--- src/rtl/alu_cmd_sequencer.sv ---
// -----------------------------------------------------------------------------
// alu_cmd_sequencer
//
// Front-end stage for the 8-bit ALU (add / sub / Booth multiply / non-restoring
// divide). Commands arrive over a valid/ready port and are buffered in a small
// FIFO. Each command is handed to the ALU with a one-cycle start pulse while
// its opcode and operands are held stable. The ALU result is captured on
// alu_done (or on a watchdog timeout) into a registered valid/ready response
// port. At most one result is outstanding at any time.
//
// Ports
//   clk, reset          rising-edge clock, asynchronous active-high reset
//   cmd_valid/ready     command handshake; cmd_ready = FIFO not full
//   cmd_op/a/b          opcode (00 add, 01 sub, 10 mul, 11 div) and operands
//   alu_start           one-cycle start pulse to the ALU
//   alu_op_code         held opcode to the ALU
//   alu_operand_A/B     held operands to the ALU
//   alu_result/done     ALU result (div = {remainder, quotient}) and completion
//   rsp_valid/ready     response handshake
//   rsp_op/result       opcode and result of the completed command
//   rsp_err             1 = completion forced by the timeout watchdog
//   rsp_zero            captured result was zero
//   busy                FSM not idle or FIFO not empty
//   fifo_count          FIFO occupancy
// -----------------------------------------------------------------------------
module alu_cmd_sequencer #(
    parameter int DEPTH          = 4,
    parameter int TIMEOUT_CYCLES = 64
) (
    input  logic                     clk,
    input  logic                     reset,
    input  logic                     cmd_valid,
    output logic                     cmd_ready,
    input  logic [1:0]               cmd_op,
    input  logic [7:0]               cmd_a,
    input  logic [7:0]               cmd_b,
    output logic                     alu_start,
    output logic [1:0]               alu_op_code,
    output logic [7:0]               alu_operand_A,
    output logic [7:0]               alu_operand_B,
    input  logic [15:0]              alu_result,
    input  logic                     alu_done,
    output logic                     rsp_valid,
    input  logic                     rsp_ready,
    output logic [1:0]               rsp_op,
    output logic [15:0]              rsp_result,
    output logic                     rsp_err,
    output logic                     rsp_zero,
    output logic                     busy,
    output logic [$clog2(DEPTH):0]   fifo_count
);

    localparam int AW = $clog2(DEPTH);
    localparam int CW = AW + 1;
    localparam int TW = $clog2(TIMEOUT_CYCLES) + 1;
    localparam int EW = 18;  // {op, a, b}

    typedef enum logic [1:0] {
        ST_IDLE  = 2'd0,
        ST_ISSUE = 2'd1,
        ST_WAIT  = 2'd2,
        ST_DRAIN = 2'd3
    } state_t;

    // ------------------------------------------------------------------
    // Registers
    // ------------------------------------------------------------------
    state_t          state_q,      state_d;
    logic [AW-1:0]   wr_ptr_q,     wr_ptr_d;
    logic [AW-1:0]   rd_ptr_q,     rd_ptr_d;
    logic [CW-1:0]   count_q,      count_d;
    logic [TW-1:0]   tmo_cnt_q,    tmo_cnt_d;
    logic [1:0]      op_q,         op_d;
    logic [7:0]      opa_q,        opa_d;
    logic [7:0]      opb_q,        opb_d;
    logic            rsp_valid_q,  rsp_valid_d;
    logic [1:0]      rsp_op_q,     rsp_op_d;
    logic [15:0]     rsp_result_q, rsp_result_d;
    logic            rsp_err_q,    rsp_err_d;
    logic            rsp_zero_q,   rsp_zero_d;

    logic            push;
    logic            pop;
    logic [EW-1:0]   head;
    logic [TW-1:0]   tmo_cnt_inc;

    // Command storage. Contents need no reset: occupancy is governed by the
    // pointers and count, and an entry is only read after it was written.
    logic [EW-1:0]   fifo_mem [DEPTH];

    assign cmd_ready = (count_q < CW'(DEPTH));
    assign push      = cmd_valid & cmd_ready;
    assign head      = fifo_mem[rd_ptr_q];

    always_ff @(posedge clk) begin
        if (push) begin
            fifo_mem[wr_ptr_q] <= {cmd_op, cmd_a, cmd_b};
        end
    end

    // ------------------------------------------------------------------
    // Next-state / datapath
    // ------------------------------------------------------------------
    always_comb begin
        state_d      = state_q;
        pop          = 1'b0;
        tmo_cnt_d    = tmo_cnt_q;
        tmo_cnt_inc  = tmo_cnt_q + TW'(1);
        op_d         = op_q;
        opa_d        = opa_q;
        opb_d        = opb_q;
        rsp_valid_d  = rsp_valid_q;
        rsp_op_d     = rsp_op_q;
        rsp_result_d = rsp_result_q;
        rsp_err_d    = rsp_err_q;
        rsp_zero_d   = rsp_zero_q;

        if (rsp_valid_q && rsp_ready) begin
            rsp_valid_d = 1'b0;
        end

        case (state_q)
            ST_IDLE: begin
                // A still-high done must not be mistaken for the next
                // command's completion, hence the alu_done qualifier.
                if ((count_q != '0) && !rsp_valid_q && !alu_done) begin
                    pop     = 1'b1;
                    op_d    = head[17:16];
                    opa_d   = head[15:8];
                    opb_d   = head[7:0];
                    state_d = ST_ISSUE;
                end
            end
            ST_ISSUE: begin
                tmo_cnt_d = '0;
                state_d   = ST_WAIT;
            end
            ST_WAIT: begin
                tmo_cnt_d = tmo_cnt_inc;
                // The incremented count is compared so that the forced
                // completion becomes visible exactly TIMEOUT_CYCLES cycles
                // after the start pulse. A real done wins over the timeout.
                if (alu_done) begin
                    rsp_valid_d  = 1'b1;
                    rsp_op_d     = op_q;
                    rsp_result_d = alu_result;
                    rsp_err_d    = 1'b0;
                    rsp_zero_d   = (alu_result == 16'h0000);
                    state_d      = ST_DRAIN;
                end else if (tmo_cnt_inc == TW'(TIMEOUT_CYCLES - 1)) begin
                    rsp_valid_d  = 1'b1;
                    rsp_op_d     = op_q;
                    rsp_result_d = alu_result;
                    rsp_err_d    = 1'b1;
                    rsp_zero_d   = (alu_result == 16'h0000);
                    state_d      = ST_DRAIN;
                end
            end
            ST_DRAIN: begin
                if (!alu_done) begin
                    state_d = ST_IDLE;
                end
            end
            default: begin
                state_d = ST_IDLE;
            end
        endcase

        wr_ptr_d = push ? (wr_ptr_q + AW'(1)) : wr_ptr_q;
        rd_ptr_d = pop  ? (rd_ptr_q + AW'(1)) : rd_ptr_q;

        case ({push, pop})
            2'b10:   count_d = count_q + CW'(1);
            2'b01:   count_d = count_q - CW'(1);
            default: count_d = count_q;
        endcase
    end

    // ------------------------------------------------------------------
    // State registers
    // ------------------------------------------------------------------
    always_ff @(posedge clk or posedge reset) begin
        if (reset) begin
            state_q      <= ST_IDLE;
            wr_ptr_q     <= '0;
            rd_ptr_q     <= '0;
            count_q      <= '0;
            tmo_cnt_q    <= '0;
            op_q         <= '0;
            opa_q        <= '0;
            opb_q        <= '0;
            rsp_valid_q  <= 1'b0;
            rsp_op_q     <= '0;
            rsp_result_q <= '0;
            rsp_err_q    <= 1'b0;
            rsp_zero_q   <= 1'b0;
        end else begin
            state_q      <= state_d;
            wr_ptr_q     <= wr_ptr_d;
            rd_ptr_q     <= rd_ptr_d;
            count_q      <= count_d;
            tmo_cnt_q    <= tmo_cnt_d;
            op_q         <= op_d;
            opa_q        <= opa_d;
            opb_q        <= opb_d;
            rsp_valid_q  <= rsp_valid_d;
            rsp_op_q     <= rsp_op_d;
            rsp_result_q <= rsp_result_d;
            rsp_err_q    <= rsp_err_d;
            rsp_zero_q   <= rsp_zero_d;
        end
    end

    // ------------------------------------------------------------------
    // Outputs
    // ------------------------------------------------------------------
    assign alu_start     = (state_q == ST_ISSUE);
    assign alu_op_code   = op_q;
    assign alu_operand_A = opa_q;
    assign alu_operand_B = opb_q;
    assign rsp_valid     = rsp_valid_q;
    assign rsp_op        = rsp_op_q;
    assign rsp_result    = rsp_result_q;
    assign rsp_err       = rsp_err_q;
    assign rsp_zero      = rsp_zero_q;
    assign busy          = (state_q != ST_IDLE) || (count_q != '0);
    assign fifo_count    = count_q;

endmodule

--- config.mk ---
export PLATFORM = ihp-sg13g2
export DESIGN_NAME = alu_cmd_sequencer
export DESIGN_NICKNAME = d
export VERILOG_FILES = /design/src/rtl/alu_cmd_sequencer.sv
export SDC_FILE = /design/constraint.sdc
export NUM_CORES = 1
export LEC_CHECK = 0
export BUFFER_PORTS_ARGS = -buffer_cell sg13g2_buf_4
export CORE_MARGIN = 22
export CORE_UTILIZATION = 35
export CTS_BUF_LIST = sg13g2_buf_4
export CTS_CLUSTER_DIAMETER = 100
export DETAILED_ROUTE_END_ITERATION = 6
export PLACE_DENSITY_LB_ADDON = 0.12
export SETUP_SLACK_MARGIN = 0.1
export SLEW_MARGIN = 20
export SYNTH_ARGS = -nofsm -noshare
export SYNTH_HDL_FRONTEND = slang
export SYNTH_SLANG_ARGS = --single-unit
--- constraint.sdc ---
create_clock -name clk -period 1.45 [get_ports clk]
set_input_delay 0.145 -clock clk [delete_from_list [all_inputs] [get_ports clk]]
set_output_delay 0.145 -clock clk [all_outputs]
set_load 0.05 [all_outputs]
# Word level (Yosys, flattened, before mapping)
# Memory sizes are Yosys's and may differ from the RTL's. A register that Yosys moved wholly into a read port is not among the register bits.
# Cells that the tools add are included.
# op_classes
add_sub_neg	5
n_mul	0
n_div	0
n_lt_le_gt_ge	1
n_eq_ne	9
n_shift	0
n_mux	23
bitwise	1
n_reduce_logical	16
# op_table
op	n
16-bit 2-to-1 mux	2
16-bit logical NOT	1
7-bit case mux with 2 select lines	1
1-bit 2-to-1 mux	12
2-bit 2-to-1 mux	6
2-bit case mux with 4 select lines	1
2-bit nonzero test	4
7-bit by 1-bit adder with 7-bit output, second input constant	1
7-bit by 6-bit == test with 1-bit output, second input constant	1
2-bit == test, second input constant	3
3-bit case mux with 2 select lines	1
2-bit by 1-bit adder with 2-bit output, second input constant	2
2-bit by 1-bit == test with 1-bit output, second input constant	2
2-bit != test, second input constant	2
2-bit AND reduction	2
3-bit by 1-bit adder with 3-bit output, second input constant	1
1-bit logical AND	3
3-bit less-than comparator, second input constant	1
3-bit != test, second input constant	1
3-bit AND reduction	1
3-bit nonzero test	1
3-bit by 1-bit subtractor with 3-bit output, second input constant	1
1-bit logical NOT	2
2-bit logical NOT	1
2 further kinds	2
# word_totals
register_bits	37
latchBits	0
ramBits	72
romBits	0
inputBits	39
out_inout_bits	45
word_cells	66
memories	1
# mem_list
name	depth	width	read_ports	rd_clocked_by_memory_dff	wr	line	source
fifo_mem	4	18	1	1	1	89	logic [EW-1:0] fifo_mem [DEPTH];

# Depth between registers and ports, before layout
# Gate-level depths: netlist of run 1.
# logic_depth
ltp_word	7
mapped_depth	7
mapped_depth_nobuf	4

# Worst setup path before layout of run 1
# OpenSTA, ideal clock, no wires.
# synth_timing
path_kind	register to register
startpoint	register count_q[2] (netlist: fifo_count[2])
endpoint	memory fifo_mem[1][10]
setup_time_ps	122
arrival_ps	1038
t_required_ps	1328
slack_ps	290
path_stages_with_launch	8
n_path_buf	3
period_less_slack_ps	1160
cell_sequence	dfrbpq_1 buf_4 nor2b_2 nand2_2 nor2_1 buf_8 buf_8 mux2_1
# synth_between
elab_chain_len	4
# synth_lines
item	line	source
start, declared	71	logic [CW-1:0] count_q, count_d;
start signal, assigned	201	count_q <= count_d;
3-bit less-than comparator	91	assign cmd_ready = (count_q < CW'(DEPTH));
1-bit AND	92	assign push = cmd_valid & cmd_ready;
1-bit 2-to-1 mux	96	if (push) begin
1-bit 2-to-1 mux (not written as such)	97	fifo_mem[wr_ptr_q] <= {cmd_op, cmd_a, cmd_b};
end, declared	89	
# Every way passes these cells.

# Worst setup path after layout of run 1
# layout_timing
startpoint	register state_q[0]
endpoint	output port alu_start
# layout_between
elab_chain_len	1
# layout_lines
item	line	source
start, declared	68	state_t state_q, state_d;
start signal, assigned	198	state_q <= state_d;
2-bit by 1-bit == test with 1-bit output	217	assign alu_start = (state_q == ST_ISSUE);
end, declared	37	output logic alu_start,
# Every way passes these cells.

==> impl_metrics.json, run 1 <==
{
  "status": "complete, but fails checks",
  "violations": "fanout limit",
  "skew_ns": 0.008700,
  "cp-startpoint": "state_q[0]",
  "grt_use_metal4_pct": 0.01956,
  "r2r_start": "tmo_cnt_q[2]",
  "io_pins": 84,
  "final_antenna_net_count": 0,
  "ir_drop_mv": 10.35,
  "place.detailed.hpwl_mm": 13.49,
  "clkSinkCount": 127,
  "vias": 3534,
  "clockBufferDepth": 3,
  "core_mm2": 0.02907,
  "use_metal3_pct": 9.361,
  "synthCells": 378,
  "rows": 45,
  "syn_avg_cell_area_um2": 27.08,
  "cts_root_buffer": "buf_4",
  "slew_headroom_pct": 86.41,
  "synth_seq_area_share_pct": 60.78,
  "grt_busiest_layer": "Metal2",
  "crit_fanout": 8,
  "cts_buffers": 49,
  "crit_path_start_kind": "flop",
  "ys_warn_count": 1,
  "die_w_um": 215.0,
  "critPathRequiredTime_ns": 1.31,
  "nFillCells": 1651,
  "power.density_mw_per_mm2": 1007,
  "ys_ff_latch": 127,
  "cpMaxStageDelayCell": "dfrbpq_1",
  "wl_per_cell_um": 29.02,
  "die_area_mm2": 0.04623,
  "htree_levels": 5,
  "ys_types": 33,
  "min_period_ns": 1.263,
  "grt_pass1_vias": 4010,
  "cts_tree": "built",
  "critPathKind": "reg -> out",
  "synth_area_mm2": 0.01024,
  "final_nets": 676,
  "drv_slew": 0,
  "drc": 0,
  "path_cells": "buf_4, buf_4, inv_2, nor2_1, buf_4",
  "tightest_slew_ns": 0.3407,
  "drt-initial-drc-count": 87,
  "ys.flop_type": "dfrbpq_1",
  "maxClockFrequency_mhz": 791.6,
  "setup_viol": 0,
  "gp_congestion": 0.5156,
  "p_leak_uw": 1.086,
  "layout-drive-gt1-share_pct": 24.84,
  "grt_max_degree": 17,
  "hp-class": "in -> async",
  "cpPeakStageDelay_ns": 0.20,
  "clkLatencyLatePin_ns": 0.39,
  "dpl_cell_area_mm2": 0.01191,
  "reg2regPathDepth": 6,
  "dr.pass1.iters": 4,
  "initial_utilization_pct": 35.22,
  "viasPerCell": 5.557,
  "setup.worst_path.end_class": "output pin",
  "diodes": 0,
  "post-route-period-util_pct": 87.12,
  "drv_fanout": 1,
  "r2r-end": "rsp_result[11]",
  "grt_pass1_wl_mm": 27.95,
  "port_buffers": 83,
  "antenna_found_initial": 0,
  "track_usage_pct": 5.499,
  "maxCapViolCount": 0,
  "tap_cells": 0,
  "die_h_um": 215.0,
  "crit_top_cell": "buf_4",
  "gr-usage-metal2_pct": 13.00,
  "rrSetupSlack_ns": 0.20,
  "hold_viol": 0,
  "crit_arrival_ns": 1.12,
  "clkTransAtPathRegs_ns": 0.04,
  "fin_setup_tns_ns": 0,
  "area_growth_pct": 29.74,
  "wl_mm": 18.46,
  "rsz0062_at_grt": "yes",
  "finish.instance_area_mm2": 0.01328,
  "overflow": 0
}
## sequential cells by signal, indices dropped and copies added (netlist names), 3 cells and up
signal         cells
alu_operand_A      8
alu_operand_B      8
fifo_count         3
fifo_mem          72
rsp_result        16
tmo_cnt_q          7
## cell type report
| type | count | area [um^2] | share of cell area (%) |
|---|---|---|---|
| clock inverters | 1 | 5.443 | 0.04098 |
| clock buffers | 49 | 711.2 | 5.355 |
| inverters | 9 | 54.43 | 0.4098 |
| tie cells | 72 | 522.5 | 3.934 |
| repair buffers | 164 | 2228 | 16.78 |
| flip-flops and latches | 127 | 6223 | 46.86 |
| multi-input cells | 214 | 3536 | 26.63 |
## cells in the mapped netlist, types with 2 or more instances
cell type / n / area share [%]
nor3_1: 8 / 0.71
a22oi_1: 2 / 0.21
nand3b_1: 2 / 0.25
nor2_1: 10 / 0.71
nor4_1: 4 / 0.43
xor2_1: 3 / 0.43
nor2_2: 2 / 0.21
buf_4: 7 / 0.99
buf_8: 10 / 2.3
mux4_1: 18 / 6.7
buf_2: 5 / 0.44
a21oi_1: 8 / 0.71
inv_1: 7 / 0.37
mux2_1: 109 / 19
inv_2: 2 / 0.14
o21ai_1: 13 / 1.2
nand2_1: 5 / 0.35
dfrbpq_1: 127 / 61
xnor2_1: 4 / 0.57
nand3_1: 9 / 0.80
buf_1: 5 / 0.35
nand2b_1: 4 / 0.35
and4_1: 2 / 0.28
a21o_1: 3 / 0.37
## routing by layer
metal	wire length, um	part of all wire (%)
Metal5	0	0
Metal3	8894	48
Metal4	34	0.18
Metal2	9528	52
## metrics by stage
| step | std cells | worst slack [ns] | power, uW | hold slack (ns) | utilization (%) |
|---|---|---|---|---|---|
| after floorplan | 449 | 0.1335 | 10110 | 0.2172 | - |
| after global placement | 544 | 0.2118 | 11210 | 0.2836 | 40.96 |
| after detailed placement | 544 | 0.1959 | 11250 | 0.2907 | 40.96 |
| after CTS | 631 | 0.1400 | 13500 | 0.1821 | 45.54 |
| after global routing | 636 | 0.08340 | 14000 | 0.1637 | 45.69 |
| final | 636 | 0.1868 | 13370 | 0.1897 | 45.69 |
## worst max-delay path: cells and delay by family, from the launching register on
kind	cells	cell delay [ns]
simple gates	1	0.08
flops	1	0.20
buf+inv	4	0.46
## worst max path at each step
stage	end	slack, ns	cells past startpoint
detailed placement	alu_operand_A[0]	0.20	5
global placement	alu_operand_A[6]	0.21	5
CTS	alu_start	0.14	5
global route	alu_start	0.08	5
finish	alu_start	0.19	5
floorplan	alu_op_code[0]	0.13	1
## cells by family after synthesis
family / after synthesis / synth area share, %
AO/OA/AOI/OAI: 26 / 2.445
XOR/XNOR: 7 / 0.9926
buffers and inverters: 36 / 4.608
flip-flops: 127 / 60.78
multiplexers: 127 / 26.02
other: 1 / 0.07090
AND/OR/NAND/NOR: 54 / 5.087
## timing repair
item / 4_1_cts / 5_1_grt
hold endpoints to repair: 93 / 0
hold buffers: 37 / 0
setup buffers: 0 / 5
endpoints found under the setup margin: 2 / 10
pin swaps: 0 / 2
gates resized for setup: 4 / 2
## power breakdown
| group | internal, uW | total (uW) | switching, uW |
|---|---|---|---|
| logic | 2060 | 3860 | 1790 |
| clock network | 1230 | 2140 | 905 |
| registers | 6800 | 7380 | 580 |
## cell usage in the layout, fill, tap and decap left out, types with 3 or more instances in the layout
master	Yosys	layout
nor2_1	10	10
o21ai_1	13	13
nor4_1	4	4
nand2b_1	4	4
mux4_1	18	18
a21o_1	3	3
nand2_1	5	5
buf_2	5	11
nor3_1	8	8
dfrbpq_1	127	126
buf_4	7	134
buf_8	10	4
mux2_1	109	109
inv_1	7	7
xor2_1	3	3
dlygate4sd3_1	0	37
nand3_1	9	9
inv_2	2	3
tiehi	1	72
xnor2_1	4	4
a21oi_1	8	8
buf_1	5	27
Power figures use the tool's default switching activity.
==> run 2, diff against run 1 <==
Settings changed: PLACE_DENSITY set to 0.55, PLACE_DENSITY_LB_ADDON 0.12 to not set, SLEW_MARGIN 20 to not set.
==> run 2 against run 1 <==
- the flow still finishes with violations (fanout limit)
- count of clock-buffer cells in the layout stayed put
- wire length is 1.8% lower
- fmax is 5.2% higher
- critical path type is now in -> reg
==> impl_metrics.json, run 2 (synthesis gave the netlist of run 1 again) <==
{
  "die_w_um": 215.0,
  "post-route-period-util_pct": 82.84,
  "maxClockFrequency_mhz": 832.5,
  "grt_pass1_wl_mm": 28.04,
  "tap_cells": 0,
  "hp-class": "in -> async",
  "reg2regPathDepth": 5,
  "grt_max_degree": 17,
  "final_cell_mix": "buf_4 (135), dfrbpq_1 (127), mux2_1 (109)",
  "drt-initial-drc-count": 72,
  "viasPerCell": 5.607,
  "area_growth_pct": 29.76,
  "final_antenna_net_count": 0,
  "overflow": 0,
  "dr.pass1.iters": 4,
  "die_area_mm2": 0.04623,
  "critPathKind": "in -> reg",
  "ir_drop_mv": 7.385,
  "core_mm2": 0.02907,
  "setup.worst_path.end_class": "flop",
  "cts_tree": "built",
  "cp-startpoint": "cmd_valid",
  "final_common_cell": "buf_4",
  "gp_congestion": 0.5082,
  "r2r_start": "fifo_count[2]",
  "fin_setup_tns_ns": 0,
  "violations": "fanout limit",
  "wl_mm": 18.13,
  "initial_utilization_pct": 35.22,
  "tightest_slew_ns": 0.2672,
  "slew_headroom_pct": 89.34,
  "htree_levels": 5,
  "clockBufferDepth": 3,
  "skew_ns": 0.006661,
  "wl_per_cell_um": 28.42,
  "finish.instance_area_mm2": 0.01328,
  "place.detailed.hpwl_mm": 13.38,
  "diodes": 0,
  "layout-drive-gt1-share_pct": 25.24,
  "io_pins": 84,
  "largest-register": "fifo_mem",
  "drv_fanout": 1,
  "setup_viol": 0,
  "final_nets": 678,
  "die_h_um": 215.0,
  "rrSetupSlack_ns": 0.25,
  "power.density_mw_per_mm2": 1008,
  "clkTransAtPathRegs_ns": 0.04,
  "port_buffers": 83,
  "min_period_ns": 1.201,
  "crit_path_start_kind": "input pin",
  "drv_slew": 0,
  "clkLatencyLatePin_ns": 0.39,
  "r2r-end": "fifo_mem[1][4]",
  "vias": 3577,
  "rsz0062_at_grt": "no",
  "crit_fanout": 6,
  "cts_root_buffer": "buf_4",
  "largest_reg_flops": 72,
  "drc": 0,
  "critPathRequiredTime_ns": 1.72,
  "dpl_cell_area_mm2": 0.01191,
  "grt_pass1_vias": 4100,
  "antenna_found_initial": 0,
  "p_leak_uw": 1.089,
  "cp-endpoint": "fifo_mem[1][4]",
  "status": "complete, but fails checks",
  "track_usage_pct": 5.501,
  "rows": 45,
  "maxCapViolCount": 0,
  "cts_buffers": 49,
  "clkSinkCount": 127,
  "crit_arrival_ns": 1.47,
  "hold_viol": 0
}
## run 2: cell types whose count changed in the layout (fill, tap and decap cells not counted)
cell	previous run	this run
nor3_2	0	1
dfrbpq_2	1	0
buf_4	134	135
buf_2	11	15
buf_8	4	2
dfrbpq_1	126	127
nor3_1	8	7
buf_1	27	26
## run 2: power breakdown
group	switching [uW]	internal, uW	total [uW]
Sequential	611	6800	7410
Clock	917	1230	2150
Combinational	1760	2080	3840
Total	3290	10100	13400
## run 2: repair_timing
| item | CTS | global route |
|---|---|---|
| setup buffers | 0 | 4 |
| hold buffers | 37 | 0 |
| endpoints found under the setup margin | 0 | 19 |
| gates resized for setup | 0 | 4 |
| endpoints found under the hold margin | 93 | 0 |
## run 2: how the worst min path moves through the flow
stage / cells past startpoint / slack (ns) / startpoint / to
2_1_floorplan: 1 / 0.22 / alu_done / rsp_err
3_3_place_gp: 2 / 0.29 / rsp_err / rsp_err
3_5_place_dp: 2 / 0.29 / rsp_err / rsp_err
4_1_cts: 2 / 0.07 / reset / rsp_err
5_1_grt: 2 / 0.06 / reset / rsp_err
6_report: 2 / 0.08 / reset / rsp_err
## run 2: critical path: stages
cell and delay (ns):
dlygate4sd3_1 0.37, buf_4 0.10, nor2b_2 0.16, nand2_2 0.11, nor2_1 0.19, buf_2 0.21
mux2_1 0.18
## run 2: final cells by class
cell class              count  area [um^2]
repair buffers            166         2224
flip-flops and latches    127         6222
clock buffers              49        711.2
fillers                  1617        15780
multi-input cells         214         3544
tie cells                  72        522.5
inverters                   9        54.43
clock inverters             1        5.443
## run 2: layer usage
| metal | wire length (um) | vias up | track usage [%] |
|---|---|---|---|
| Metal5 | 0 | - | 0 |
| Metal2 | 9200 | 1622 | 12.84 |
| Metal1 | - | 1936 | - |
| Metal4 | 75 | 0 | 0 |
| Metal3 | 8858 | 19 | 9.511 |
## run 2: through the flow
step	power (uW)	util, %	cells	hold WS, ns	worst slack (ns)
2_1_floorplan	10110	-	449	0.2172	0.1335
4_1_cts	13500	45.53	634	0.06863	0.1167
5_1_grt	14040	45.70	638	0.06289	0.1149
3_5_place_dp	11270	40.99	547	0.2911	0.1643
3_3_place_gp	11200	40.99	547	0.2873	0.2019
6_report	13390	45.70	638	0.08475	0.2488
==> run 3, diff against run 2 <==
Clock period 1.45 ns to 1.15 ns, I/O delays scaled along.
==> run 3 against run 2 <==
- the run still ends with fanout limit unresolved
- worst setup slack worse by 0.17 ns
- highest routed layer unchanged
- total power up 29%
- design area up 3.3%
==> impl_metrics.json, run 3 (synthesis gave the netlist of run 1 again) <==
{
  "layout.cells.non_filler": 654,
  "overflow": 0,
  "crit_top_cell": "buf_8",
  "rows": 45,
  "port_buffers": 83,
  "final_common_cell": "buf_4",
  "setup_viol": 0,
  "wl_metal2_mm": 9.519,
  "skew_ns": 0.007687,
  "layout-drive-gt1-share_pct": 29.51,
  "drc": 0,
  "grt_max_degree": 17,
  "htree_levels": 5,
  "dr.pass1.iters": 4,
  "drt-initial-drc-count": 107,
  "tightest_slew_ns": 0.2630,
  "wl_mm": 18.43,
  "vias": 3656,
  "rrSetupSlack_ns": 0.08,
  "cts_tree": "built",
  "cpMaxStageDelayCell": "dfrbpq_2",
  "track_usage_pct": 5.488,
  "maxClockFrequency_mhz": 935.7,
  "crit_arrival_ns": 1.34,
  "clkLatencyLatePin_ns": 0.38,
  "antenna_found_initial": 0,
  "crit_buf_inv": 5,
  "crit_path_start_kind": "flop",
  "grt_pass1_wl_mm": 28.04,
  "setup_slack_ns": 0.08124,
  "path_delay_family": "buffers and inverters",
  "reg2regPathDepth": 8,
  "r2r_start": "state_q[1]",
  "clockBufferDepth": 3,
  "maxCapViolCount": 0,
  "rsz0062_at_grt": "yes",
  "metal4_wirelength_um": 104,
  "r2r-end": "rsp_result[11]",
  "grt_pass1_vias": 4125,
  "diodes": 0,
  "place_inst": 549,
  "cpPeakStageDelay_ns": 0.19,
  "setup.worst_path.end_class": "flop",
  "crit_fanout": 8,
  "die_h_um": 215.0,
  "critPathRequiredTime_ns": 1.42,
  "cts_root_buffer": "buf_4",
  "path_cells": "buf_8, buf_2, inv_2, nor2_1, o21ai_1, buf_8, buf_8, mux2_1",
  "gp_congestion": 0.5015,
  "die_w_um": 215.0,
  "drv_slew": 0,
  "post-route-period-util_pct": 92.94,
  "drv_fanout": 1,
  "area_growth_pct": 34.08,
  "slew_headroom_pct": 89.51,
  "cts_buffers": 49,
  "status": "complete, but fails checks",
  "critPathKind": "reg -> reg",
  "hold_viol": 0,
  "viasPerCell": 5.590,
  "tap_cells": 0,
  "dr_wl_metal3_mm": 8.802,
  "largest-register": "fifo_mem",
  "io_pins": 84,
  "wl_per_cell_um": 28.17,
  "initial_utilization_pct": 35.22,
  "final_cell_mix": "buf_4 (134), dfrbpq_1 (120), mux2_1 (109)",
  "clkTransAtPathRegs_ns": 0.03,
  "fin_total_pwr_uw": 17230,
  "place.detailed.hpwl_mm": 13.17,
  "final_antenna_net_count": 0,
  "ir_drop_mv": 15.46,
  "p_leak_uw": 1.068,
  "power.density_mw_per_mm2": 1255,
  "final_nets": 693,
  "min_period_ns": 1.069,
  "fin_setup_tns_ns": 0,
  "largest_reg_flops": 72,
  "clkSinkCount": 127,
  "dp_slack_ns": 0.06437,
  "hp-class": "in -> async",
  "die_area_mm2": 0.04623,
  "core_mm2": 0.02907,
  "violations": "fanout limit",
  "postLayoutCoreUtil_pct": 47.22
}
## run 3: worst max-delay path by stage
stage	from	to	slack, ns	cells after the start
floorplan	fifo_count[2]	fifo_mem[0][0]	0.06	7
global placement	cmd_valid	fifo_mem[0][0]	0.06	7
detailed placement	cmd_valid	fifo_mem[2][12]	0.06	7
CTS	state_q[1]	busy	0.05	5
global route	state_q[1]	busy	0.0003	5
finish	state_q[1]	rsp_result[11]	0.08	8
## run 3: worst register-to-register path, stage by stage, from the launching register on
cell      delay (ns)
dfrbpq_2        0.19
buf_8           0.07
buf_2           0.10
inv_2           0.03
nor2_1          0.11
o21ai_1         0.11
buf_8           0.11
buf_8           0.09
mux2_1          0.13
## run 3: repair_timing
item                       CTS  global route
setup endpoints to repair   74            78
pin swaps                    7             2
resized for setup           25            16
hold buffers                37             0
hold endpoints to repair    93             0
setup buffers               12             5
## run 3: layer usage
metal / up-vias / part of all wire, % / GRT usage [%]
Metal5: - / 0 / 0
Metal4: 0 / 0.56 / 0
Metal3: 28 / 48 / 9.285
Metal2: 1656 / 52 / 13.07
Metal1: 1972 / - / -
## run 3: final cells by class
cell class                      instances  area (um^2)
Fill cell                            1609        15340
Sequential cell                       127         6234
Multi-Input combinational cell        214         3574
Timing Repair Buffer                  181         2613
Clock buffer                           49        711.2
Tie cell                               72        522.5
Inverter                                9        59.88
Clock inverter                          2        10.89
## run 3: per-stage QoR
step,instance area (um^2),hold WS [ns]
floorplan,10870,0.1872
global placement,12050,0.2689
detailed placement,12050,0.2686
CTS,13610,0.09257
global route,13730,0.09042
finish,13730,0.1130
## run 3: where the power goes
group,total (uW),internal [uW],switching [uW]
combinational,5230,2850,2380
sequential,9290,8580,704
clock,2720,1550,1160
